===== config.mk =====
export PLATFORM = ihp-sg13g2
export DESIGN_NAME = tdr_scan_sequencer
export DESIGN_NICKNAME = d
export VERILOG_FILES = /design/src/rtl/tdr_scan_sequencer.sv
export SDC_FILE = /design/constraint.sdc
export NUM_CORES = 1
export LEC_CHECK = 0
export BUFFER_PORTS_ARGS = -buffer_cell sg13g2_buf_2
export CAP_MARGIN = 20
export CORE_AREA = 18 18 259 262
export CTS_CLUSTER_DIAMETER = 40
export DETAILED_ROUTE_END_ITERATION = 10
export DIE_AREA = 0 0 277 280
export PLACE_DENSITY = 0.87
export SKIP_CTS_REPAIR_TIMING = 1
export SLEW_MARGIN = 20
export SYNTH_ARGS = -nofsm -noshare
export SYNTH_HDL_FRONTEND = slang
export SYNTH_SLANG_ARGS = --single-unit

===== constraint.sdc =====
create_clock -name tck -period 4.4 [get_ports tck]
set_clock_uncertainty 0.2 [all_clocks]
set_input_delay 0.66 -clock tck [delete_from_list [all_inputs] [get_ports tck]]
set_output_delay 0.66 -clock tck [all_outputs]
set_load 0.01 [all_outputs]

===== src/rtl/tdr_scan_sequencer.sv =====
// tdr_scan_sequencer: sequences capture/shift/update of one TDR scan chain and collects TDO into a readback word.
module tdr_scan_sequencer #(
  parameter int LEN = 128,
  localparam int CW = $clog2(LEN)
) (
  input  logic           tck,
  input  logic           reset,
  input  logic           start,
  input  logic [1:0]     op,
  input  logic           abort,
  input  logic [LEN-1:0] data_in,
  output logic [LEN-1:0] data_out,
  output logic           busy,
  output logic           done,
  output logic           aborted,
  output logic           shift_en,
  output logic           capture_en,
  output logic           update_en,
  output logic           tdi,
  input  logic           tdo
);
  typedef enum logic [2:0] {IDLE, CAPTURE, SHIFT, UPDATE, DONE} state_t;
  state_t         state, state_n;
  logic [LEN-1:0] tx, rx, rx_n;
  logic [CW-1:0]  cnt;
  logic           upd_q, accept, abort_hit;
  assign accept    = (state == IDLE) && start && !abort;
  assign abort_hit = abort && (state inside {CAPTURE, SHIFT, UPDATE});
  assign rx_n      = {rx[LEN-2:0], tdo};
  always_comb begin
    state_n = state;
    unique case (state)
      IDLE:    state_n = accept ? (op[0] ? CAPTURE : SHIFT) : IDLE;
      CAPTURE: state_n = abort ? IDLE : SHIFT;
      SHIFT:   state_n = abort ? IDLE : (cnt == CW'(LEN-1)) ? (upd_q ? UPDATE : DONE) : SHIFT;
      UPDATE:  state_n = abort ? IDLE : DONE;
      DONE:    state_n = IDLE;
      default: state_n = IDLE;
    endcase
  end
  assign busy       = state != IDLE;
  assign done       = state == DONE;
  assign shift_en   = state == SHIFT;
  assign capture_en = state == CAPTURE;
  assign update_en  = state == UPDATE;
  assign tdi        = shift_en & tx[LEN-1];
  always_ff @(posedge tck) begin
    if (reset) begin
      state    <= IDLE;
      tx       <= '0;
      rx       <= '0;
      cnt      <= '0;
      upd_q    <= 1'b0;
      aborted  <= 1'b0;
      data_out <= '0;
    end else begin
      state   <= state_n;
      aborted <= abort_hit;
      cnt     <= shift_en ? cnt + CW'(1) : '0;
      if (accept) begin
        tx    <= data_in;
        upd_q <= op[1];
      end else if (shift_en) begin
        tx <= {tx[LEN-2:0], 1'b0};
      end
      if (shift_en) rx <= rx_n;
      // readback is published on entry to DONE so it is valid alongside the done pulse
      if (state_n == DONE && state != DONE) data_out <= shift_en ? rx_n : rx;
    end
  end
endmodule


* Word-level counts from Yosys, hierarchy flattened
Index checks and enable logic that the tools add are counted.
W data, S select, Z words.
** Storage, ports and cells
- Bits in registers :: 396
- Bits in latches :: 0
- Memory bits (writable) :: 0
- Memory bits (read-only) :: 0
- Input port bits :: 135
- Output and inout bits :: 135
- Word-level logic and storage cells :: 38
- Memories kept :: 0
** Operators by class
- Add/sub/neg operators :: 1
- Multipliers :: 0
- Div/mod/pow operators :: 0
- $lt $le $gt $ge :: 0
- Eq/ne operators :: 7
- Shift operators :: 0
- Mux-type cells :: 11
- Bitwise gates (word level) :: 2
- Reduce and logical (&&, ||, !) cells :: 10
** Operator list (count)
- $mux W128 :: 3
- $mux W3 :: 4
- $pmux W3 S4 :: 1
- $add A7 B1 Y7 const B :: 1
- $eq A7 B7 Y1 const B :: 1
- $eq A3 B2 Y1 const B :: 2
- $eq A3 B3 Y1 const B :: 2
- $mux W2 :: 3
- $reduce_bool A3 Y1 :: 2
- $logic_and A1 B1 Y1 :: 4
- $eq A3 B1 Y1 const B :: 1
- $logic_not A3 Y1 :: 1
- $ne A3 B3 Y1 const B :: 1
- $reduce_bool A2 Y1 :: 1
- $reduce_or A2 Y1 :: 1
- $and A1 B1 Y1 :: 1
- $logic_not A1 Y1 :: 1
- $not A1 Y1 :: 1

* Depth between registers and ports, before layout
Gate-level depths: netlist (run 1).
- Word-level depth :: 7
- Gate-level depth with buffers :: 9
- Depth with buffers taken out :: 5

* Worst setup path before layout (run 1)
No wires, ideal clock.
- Kind :: register -> output
- From :: register state[1]
- To :: output tdi
- Data arrival time :: 0.808 ns
- Path slack :: 2.732 ns
- Stages on the path, launching flop included :: 8
- Path buffers :: 3
- Path through :: dfrbpq_1 > buf_4 > nor2b_1 > buf_2 > nand2_1 > buf_2 > inv_1 > and2_1
** Between the ends
- Cells in the longest elaborated chain, start to end :: 2
** RTL lines
- start, declared :: RTL line 23 : state_t state, state_n;
- start signal, assigned :: RTL line 57 : state <= state_n;
- $eq A3 B2 Y1 :: RTL line 43 : assign shift_en = state == SHIFT;
- net shift_en :: RTL line 16 : output logic shift_en,
- $and A1 B1 Y1 :: RTL line 46 : assign tdi = shift_en & tx[LEN-1];
- end, declared :: RTL line 19 : output logic tdi,
The timed path passes the listed nets, and every way through them passes these cells.

* Worst setup path in the final report (run 1)
- From :: register state[0]
- To :: register tx[27]
** Between the ends
- Cells in the longest elaborated chain, start to end :: 4
- Elaborated cells on any way between the ends :: 6
- Classes of those cells :: eq/ne: 1; mux: 1; reduce/logical: 4
** RTL lines
- $logic_not A3 Y1 :: RTL line 27 : assign accept = (state == IDLE) && start && !abort;
- $logic_and A1 B1 Y1 (2 in series) :: RTL line 27
- $mux W128 or $reduce_bool A2 Y1 (tied branches)
- end signal, assigned :: RTL line 61 : tx <= data_in;
- end signal, assigned :: RTL line 64 : tx <= {tx[LEN-2:0], 1'b0};
- end, declared :: RTL line 24 : logic [LEN-1:0] tx, rx, rx_n;
Several ways; a longest one is shown, not always the timed one.
A chain may end at the register's enable or synchronous reset.

==> impl_metrics.json, run 1 <==
{
  "clkLatencyLatePin_ps": 400,
  "drv_fanout": 1,
  "cts.clk_slew.worst_paths_ps": 20,
  "worstHoldStart": "tx[126]$_SDFFE_PP0P_",
  "required_ps": 4460,
  "cts_buffers": 87,
  "crit_type": "flop to flop",
  "r2r-end": "tx[27]$_SDFFE_PP0P_",
  "drt_iter0_markers": 1175,
  "post-route-period-util_pct": 60.5,
  "synth_seq_cells": 396,
  "synthCells": 1936,
  "io_pins": 270,
  "regArea_sq_um": 19400,
  "vdd_drop_max_mv": 5.26,
  "grt_pass1_vias": 17100,
  "grt.overflow.total": 0,
  "leakage_nw": 1180,
  "path_depth": 13,
  "syn_area_sq_um": 35500,
  "place_hpwl_um": 55600,
  "syn_area_per_cell_sq_um": 18.3,
  "fmax_ghz": 0.376,
  "finalWirelength_um": 76800,
  "antenna_cells": 0,
  "wl_per_cell_um": 27.2,
  "period_needed_ps": 2660,
  "dp_cells": 2683,
  "seq_area_frac_synth_pct": 54.6,
  "grt_pass1_wl_um": 120000,
  "mostFrequentLayoutCells": "dfrbpq_1, tiehi, buf_1",
  "start_util_pct": 61.0,
  "antenna_found_initial": 0,
  "nFillCells": 2135,
  "cellPowerDensity_nw_per_um2": 228,
  "die_w_um": 277,
  "rows": 64,
  "relSlewSlack_pct": 78.2,
  "finalHoldViolCount": 0,
  "tns_ps": 0,
  "nWellTaps": 0,
  "arrival_ps": 2720,
  "clkSinkCount": 396,
  "grtUsageTotal_pct": 12.8,
  "multiInputGateArea_sq_um": 13400,
  "crit_slowest_cell": "dfrbpq_1",
  "reg2reg_slack_ps": 1740,
  "portBuffers": 269,
  "die_area_sq_um": 77600,
  "cp-end-kind": "flop",
  "hp-class": "flop to flop",
  "syn_to_final_growth_pct": 27.6,
  "finalSetupViolCount": 0,
  "instances_no_fill": 2825,
  "drc_errors": 0,
  "place_congestion": 0.525,
  "path_common_cell": "buf_1",
  "drt_pre_antenna_iters": 5,
  "htree_levels": 4,
  "tightestPinTransition_ps": 546,
  "route.antenna.remaining_nets": 0,
  "path_buf_inv": 10,
  "vias_per_cell": 6.04,
  "cp-startpoint": "state[0]$_SDFF_PP0_",
  "clockRootBuffer": "buf_8",
  "cts_max_path_buffers": 3,
  "status": "finished with violations",
  "cp_cell_sequence": "buf_1 -> buf_1 -> inv_2 -> buf_1 -> buf_1 -> buf_1 -> buf_1 -> buf_1 -> buf_1 -> buf_1 -> nand3_1 -> and3_1 -> nor3_1",
  "core_sq_um": 58200,
  "r2r-start": "state[0]$_SDFF_PP0_",
  "rr_worst_depth": 13,
  "synth_cell_types": 27,
  "startpoint_type": "flop",
  "fp.dieH_um": 280,
  "vias": 17000,
  "fin_nets": 2907,
  "worst_hold_path.endpoint": "tx[126]$_SDFFE_PP0P_",
  "cts_tree": "done",
  "violations": "max-fanout violations",
  "drive_gt1_share_pct": 14.3,
  "yosysWarnings": 1,
  "whs_path_depth": 2,
  "grt_max_degree": 17,
  "rsz0062_at_grt": "false",
  "crit_fanout": 8,
  "slew_violations": 0,
  "path_delay_family": "buffers and inverters",
  "max_cap_violations": 0,
  "slowest_delay_ps": 240
}
synthesized netlist by cell type:
cell type / instances / share of area (%)
buf_1: 79 / 1.6
inv_1: 3 / 0.046
buf_2: 62 / 1.6
a21oi_1: 132 / 3.4
buf_16: 10 / 1.3
xnor2_1: 2 / 0.082
nand3_1: 259 / 6.6
or3_1: 1 / 0.036
buf_4: 41 / 1.7
tiehi: 1 / 0.020
inv_2: 1 / 0.020
and4_1: 4 / 0.16
nand2_1: 6 / 0.12
mux2_1: 128 / 6.5
nor3_1: 134 / 3.4
a22oi_1: 2 / 0.061
and2_1: 3 / 0.077
nand2b_1: 1 / 0.026
or2_1: 1 / 0.026
o21ai_1: 256 / 6.5
xor2_1: 4 / 0.16
and3_1: 127 / 4.5
buf_8: 19 / 1.3
nor4_1: 1 / 0.031
nor2_1: 132 / 2.7
nor2b_1: 131 / 3.3
dfrbpq_1: 396 / 55
area by class of cell:
cell class                 count  area share, %
tie                          396           6.34
timing repair buffer         563           10.1
clock buffer                 112           10.5
inverter                       4         0.0520
clock inverter                30          0.504
sequential                   396           42.8
multi-input combinational   1324           29.7
kinds of logic (layout without fill, tap and decap cells):
family / count (synthesis) / count (layout) / synth area share, %
muxes: 128 / 128 / 6.54
AOI/OAI and AO/OA: 390 / 390 / 9.97
and+or+nand+nor: 800 / 800 / 21.1
DFF: 396 / 396 / 54.6
buffers and inverters: 215 / 709 / 7.48
other: 1 / 396 / 0.0204
xor gates and xnor gates: 6 / 6 / 0.245
worst max-delay path by stage:
stage	end	slack (ps)
final	tx[27]$_SDFFE_PP0P_	1740
after global routing	tx[29]$_SDFFE_PP0P_	1560
after CTS	tx[29]$_SDFFE_PP0P_	1830
after detailed placement	data_out[6]$_SDFFE_PP0P_	1870
after global placement	data_out[7]$_SDFFE_PP0P_	1950
after floorplan	tdi	2730
stage by stage:
| step | cell area (sq um) | power (mW) | utilization (%) | worst slack (ps) | hold slack, ps |
|---|---|---|---|---|---|
| finish | 45300 | 10.3 | 77.9 | 1740 | 105 |
| global route | 45300 | 10.5 | 77.9 | 1560 | 129 |
| CTS | 45300 | 10.3 | 77.9 | 1830 | 106 |
| detailed placement | 40300 | 5.43 | 69.3 | 1870 | 98.6 |
| global placement | 40300 | 5.41 | 69.3 | 1950 | 94.7 |
| floorplan | 38400 | 5.32 | - | 2730 | 77.8 |
where the power goes:
group          total (mW)  switching [mW]  internal, mW
Combinational       0.392           0.250         0.142
Sequential           5.02          0.0337          4.99
Clock                4.90            1.40          3.49
Total                10.3            1.69          8.63
tightest hold or removal path, cell delays in order, from the launching register on:
cell,delay [ps]
dfrbpq_1,170
nand3_1,40
a21oi_1,50
flip-flops by register name, summed over array words and instances, names as in the netlist:
name      flops
tx          128
aborted       1
rx          128
data_out    128
cnt           7
state         3
upd_q         1
layer usage:
metal | wire length (um) | GRT usage, %
Metal2 | 42100 | 34.6
Metal4 | 3580 | 0.503
Metal5 | 37 | 0
Metal3 | 31100 | 18.1
Note: power is estimated with default switching activity, not from simulation.
==> run 2, diff against run 1 <==
- CORE_AREA: 18 18 259 262 -> 18 18 281 284
- DIE_AREA: 0 0 277 280 -> 0 0 299 302
- PLACE_DENSITY: 0.87 -> 0.77
- clock period: 4.4 -> 2.4 ns (I/O delays scaled with it)
==> run 2 against run 1 <==
  * The flow still finishes with violations (max-fanout violations)
  * Clock power increased by 120%
  * Hold slack got worse by 59 ps
  * Global-route usage decreased by 2.1 points
  * Worst setup slack got worse by 1500 ps
  * Utilization decreased by 7.7 points
  * Routed wire length increased by 6.8%
  * Critical path depth decreased by 8
  * Clock-buffer cell count increased by 24
  * Via count increased by 4.9%
  * Die area increased by 16%
  * Sequential cell count unchanged
==> impl_metrics.json, run 2 (synthesized netlist as in run 1, its figures left out) <==
{
  "grt_max_degree": 17,
  "finalSetupViolCount": 0,
  "portBuffers": 269,
  "grt.overflow.total": 0,
  "pre_cts_slack_ps": 528,
  "die_w_um": 299,
  "rsz0062_at_grt": "false",
  "drive_gt1_share_pct": 14.8,
  "drt_iter0_markers": 1188,
  "wl_per_cell_um": 27.2,
  "grt_pass1_vias": 17200,
  "drt_pre_antenna_iters": 5,
  "fin_ws_ps": 252,
  "cellPowerDensity_nw_per_um2": 424,
  "max_cap_violations": 0,
  "vias": 17900,
  "vias_per_cell": 5.93,
  "die_area_sq_um": 90300,
  "place_hpwl_um": 55700,
  "crit_type": "flop to output port",
  "dr.max_layer_used": "Metal5",
  "place_congestion": 0.531,
  "htree_levels": 4,
  "core_sq_um": 69500,
  "antenna_found_initial": 0,
  "cts_max_path_buffers": 3,
  "fmax_ghz": 0.465,
  "dr_wl_metal4_um": 4420,
  "cp-end-kind": "output port",
  "drc_errors": 0,
  "arrival_ps": 1590,
  "period_needed_ps": 2150,
  "drt-metal2-wl_um": 43700,
  "cts.clk_slew.worst_paths_ps": 20,
  "place_area_sq_um": 40600,
  "vdd_drop_max_mv": 6.79,
  "required_ps": 1840,
  "cts_buffers": 103,
  "leakage_nw": 1730,
  "rows": 70,
  "finalHoldViolCount": 0,
  "final_util_pct": 70.2,
  "grt_pass1_wl_um": 116000,
  "hp-class": "input pin to flop",
  "nFillCells": 2901,
  "clkLatencyLatePin_ps": 420,
  "largest_registers": "data_out x128, rx x128, tx x128",
  "tightestPinTransition_ps": 340,
  "startpoint_type": "flop",
  "post-route-period-util_pct": 89.5,
  "grtUsageTotal_pct": 10.7,
  "status": "finished with violations",
  "slew_violations": 0,
  "fp.dieH_um": 302,
  "route.antenna.remaining_nets": 0,
  "clockRootBuffer": "buf_8",
  "syn_to_final_growth_pct": 37.4,
  "relSlewSlack_pct": 86.4,
  "finalWirelength_um": 82000,
  "fin_area_sq_um": 48800,
  "drv_fanout": 1,
  "mostFrequentLayoutCells": "dfrbpq_1, tiehi, buf_1",
  "violations": "max-fanout violations",
  "metal3_length_um": 33800,
  "clkSinkCount": 396,
  "fin_nets": 3082,
  "crit_fanout": 6,
  "antenna_cells": 0,
  "cts_tree": "done",
  "tns_ps": 0,
  "start_util_pct": 51.1,
  "total_power_mw": 20.7,
  "io_pins": 270,
  "nWellTaps": 0
}
[run 2: cell types whose count changed in the layout (fill, tap and decap cells not counted)]
cell,before,now
buf_4,0,2
buf_16,98,117
inv_2,13,22
inv_1,13,14
dlygate4sd3_1,0,130
buf_1,293,310
buf_8,14,23
buf_2,270,276
inv_4,8,7
[run 2: critical path, stage by stage (launching register included)]
cell and delay (ps):
dfrbpq_1 220, nor2b_1 330, nand2_1 200, inv_1 150
and2_1 170, buf_2 120
[run 2: layout make-up]
class	instances	area (sq um)	area share, %
flip-flops and latches	396	19400	39.8
multi-input cells	1324	13400	27.6
repair buffers	722	7000	14.3
clock buffers	136	5760	11.8
tie cells	396	2870	5.89
clock inverters	39	288	0.591
inverters	4	23.6	0.0483
[run 2: worst paths after layout]
path                                           from             endpoint  slack (ps)  cells past startpoint
worst min-delay path                    data_in[16]  tx[16]$_SDFFE_PP0P_          50                      3
worst max-delay path            state[1]$_SDFF_PP0_                  tdi         250                      5
worst max register to register  state[2]$_SDFF_PP0_  tx[80]$_SDFFE_PP0P_         370                      9
worst min register to register    rx[54]$_SDFF_PP0_    rx[55]$_SDFF_PP0_         120                      2
[run 2: per-layer routing]
metal | vias to the layer above | track usage [%]
Metal3 | 746 | 16.5
Metal5 | - | 0
Metal4 | 6 | 0.163
Metal2 | 8291 | 27.3
Metal1 | 8842 | -
[run 2: where the power goes]
group | internal [mW] | switching (mW)
Combinational | 0.384 | 0.500
Clock | 7.71 | 2.89
Sequential | 9.15 | 0.0634
Total | 17.2 | 3.45
[run 2: per-stage QoR]
step           hold WS [ps]  std cells
6_report               45.9       3017
5_1_grt                5.04       3017
4_1_cts                -108       2887
3_5_place_dp            109       2712
3_3_place_gp           89.7       2712
2_1_floorplan          77.8       2331
==> run 3, diff against run 2 <==
- CORE_AREA: 18 18 281 284 -> 18 18 259 262
- DIE_AREA: 0 0 299 302 -> 0 0 277 280
- PLACE_DENSITY: 0.77 -> 0.87
- RECOVER_POWER: unset -> 100
- clock period: 2.4 -> 2.5 ns (I/O delays scaled with it)
==> run 3 against run 2 <==
  * The flow still finishes with violations (max-fanout violations)
  * Combinational power fell by 4.8%
  * Global-route usage rose by 2.4 points
  * Routed wire length rose by 8.7%
  * Sequential cell count did not move
  * Worst setup slack got worse by 33 ps
  * Utilization rose by 11 points
  * Clock power fell by 14%
  * Power fell by 9.3%
  * Cell area fell by 3.2%
  * First-iteration DRC count rose by 50%
  * Clock-buffer cell count fell by 20
  * Non-clock buffer count fell by 35
  * Critical endpoint unchanged
==> impl_metrics.json, run 3 (synthesized netlist as in run 1, its figures left out) <==
{
  "status": "finished with violations",
  "violations": "max-fanout violations",
  "period_needed_ps": 2280,
  "route.antenna.remaining_nets": 0,
  "portBuffers": 269,
  "die_area_sq_um": 77600,
  "drt_iter0_markers": 1782,
  "fin_nets": 3035,
  "drc_errors": 0,
  "clkSinkCount": 396,
  "hp-class": "input pin to flop",
  "whs_path_depth": 3,
  "required_ps": 1920,
  "mostFrequentLayoutCells": "buf_1, dfrbpq_1, tiehi",
  "place_congestion": 0.522,
  "finalHoldViolCount": 0,
  "nWellTaps": 0,
  "clkLatencyLatePin_ps": 400,
  "grt_pass1_vias": 17300,
  "dr_wl_metal4_um": 8690,
  "rows": 64,
  "drt_pre_antenna_iters": 5,
  "dr.max_layer_used": "Metal5",
  "post-route-period-util_pct": 91.3,
  "htree_levels": 4,
  "drive_gt1_share_pct": 9.48,
  "slew_violations": 0,
  "cts_max_path_buffers": 3,
  "clockRootBuffer": "buf_8",
  "crit_fanout": 8,
  "start_util_pct": 61.0,
  "grt_max_degree": 17,
  "fp.dieH_um": 280,
  "antenna_cells": 0,
  "wl_per_cell_um": 30.2,
  "grt.overflow.total": 0,
  "grtUsageTotal_pct": 13.1,
  "io_pins": 270,
  "arrival_ps": 1710,
  "nFillCells": 1992,
  "startpoint_type": "flop",
  "final_common_cell": "buf_1",
  "rr_worst_depth": 6,
  "cellPowerDensity_nw_per_um2": 397,
  "crit_type": "flop to output port",
  "rsz0062_at_grt": "false",
  "antenna_found_initial": 0,
  "relSlewSlack_pct": 75.9,
  "vias_per_cell": 6.33,
  "syn_to_final_growth_pct": 33.0,
  "core_sq_um": 58200,
  "largest_registers": "data_out x128, rx x128, tx x128",
  "place_hpwl_um": 56300,
  "drt-metal2-wl_um": 46600,
  "finalWirelength_um": 89100,
  "drv_fanout": 1,
  "die_w_um": 277,
  "total_power_mw": 18.8,
  "fmax_ghz": 0.438,
  "vdd_drop_max_mv": 10.4,
  "leakage_nw": 1110,
  "tns_ps": 0,
  "finalSetupViolCount": 0,
  "max_cap_violations": 0,
  "cts.clk_slew.worst_paths_ps": 20,
  "cts_tree": "done",
  "metal3_length_um": 33800,
  "cts_buffers": 91,
  "grt_pass1_wl_um": 121000,
  "cp-end-kind": "output port",
  "vias": 18700,
  "tightestPinTransition_ps": 605
}
run 3: cell type report:
class                           instances  area (sq um)  area share, %
Timing Repair Buffer                  687          6210           13.1
Inverter                                4          21.8         0.0461
Multi-Input combinational cell       1324         13400           28.5
Clock inverter                         32           241          0.511
Sequential cell                       396         19400           41.1
Tie cell                              396          2870           6.09
Clock buffer                          116          5020           10.6
run 3: final timing paths:
path | slack, ps | start | to
max | 220 | state[0]$_SDFF_PP0_ | tdi
min | 10 | data_in[14] | tx[14]$_SDFFE_PP0P_
max reg2reg | 330 | cnt[0]$_SDFF_PP0_ | data_out[76]$_SDFFE_PP0P_
min reg2reg | 120 | tx[0]$_SDFFE_PP0P_ | tx[0]$_SDFFE_PP0P_
run 3: routing by layer:
metal / vias up / global-route usage [%]
Metal1: 8741 / -
Metal2: 8739 / 35.2
Metal3: 1214 / 18.3
Metal4: 11 / 1.18
Metal5: - / 0
run 3: critical path, stage by stage, from the launching register on:
cell      delay, ps
dfrbpq_1        230
buf_2           160
inv_1           190
buf_1           210
nand2_1         180
inv_1           140
and2_1          110
buf_1            90
run 3: where the power goes:
group	internal [mW]	switching [mW]
registers	8.78	0.0660
logic	0.342	0.500
clock network	6.47	2.60
total	15.6	3.17
run 3: metrics by stage:
step | setup WS, ps | util (%) | cell area, sq um | std cells | hold slack (ps)
after floorplan | 1080 | - | 38400 | 2331 | 77.8
after global placement | 486 | 69.8 | 40600 | 2704 | 91.6
after detailed placement | 403 | 69.8 | 40600 | 2705 | 108
after CTS | 223 | 78.9 | 45900 | 2853 | -75.1
after global routing | 80.3 | 81.2 | 47200 | 2955 | -1.86
final | 218 | 81.2 | 47200 | 2955 | 11.9
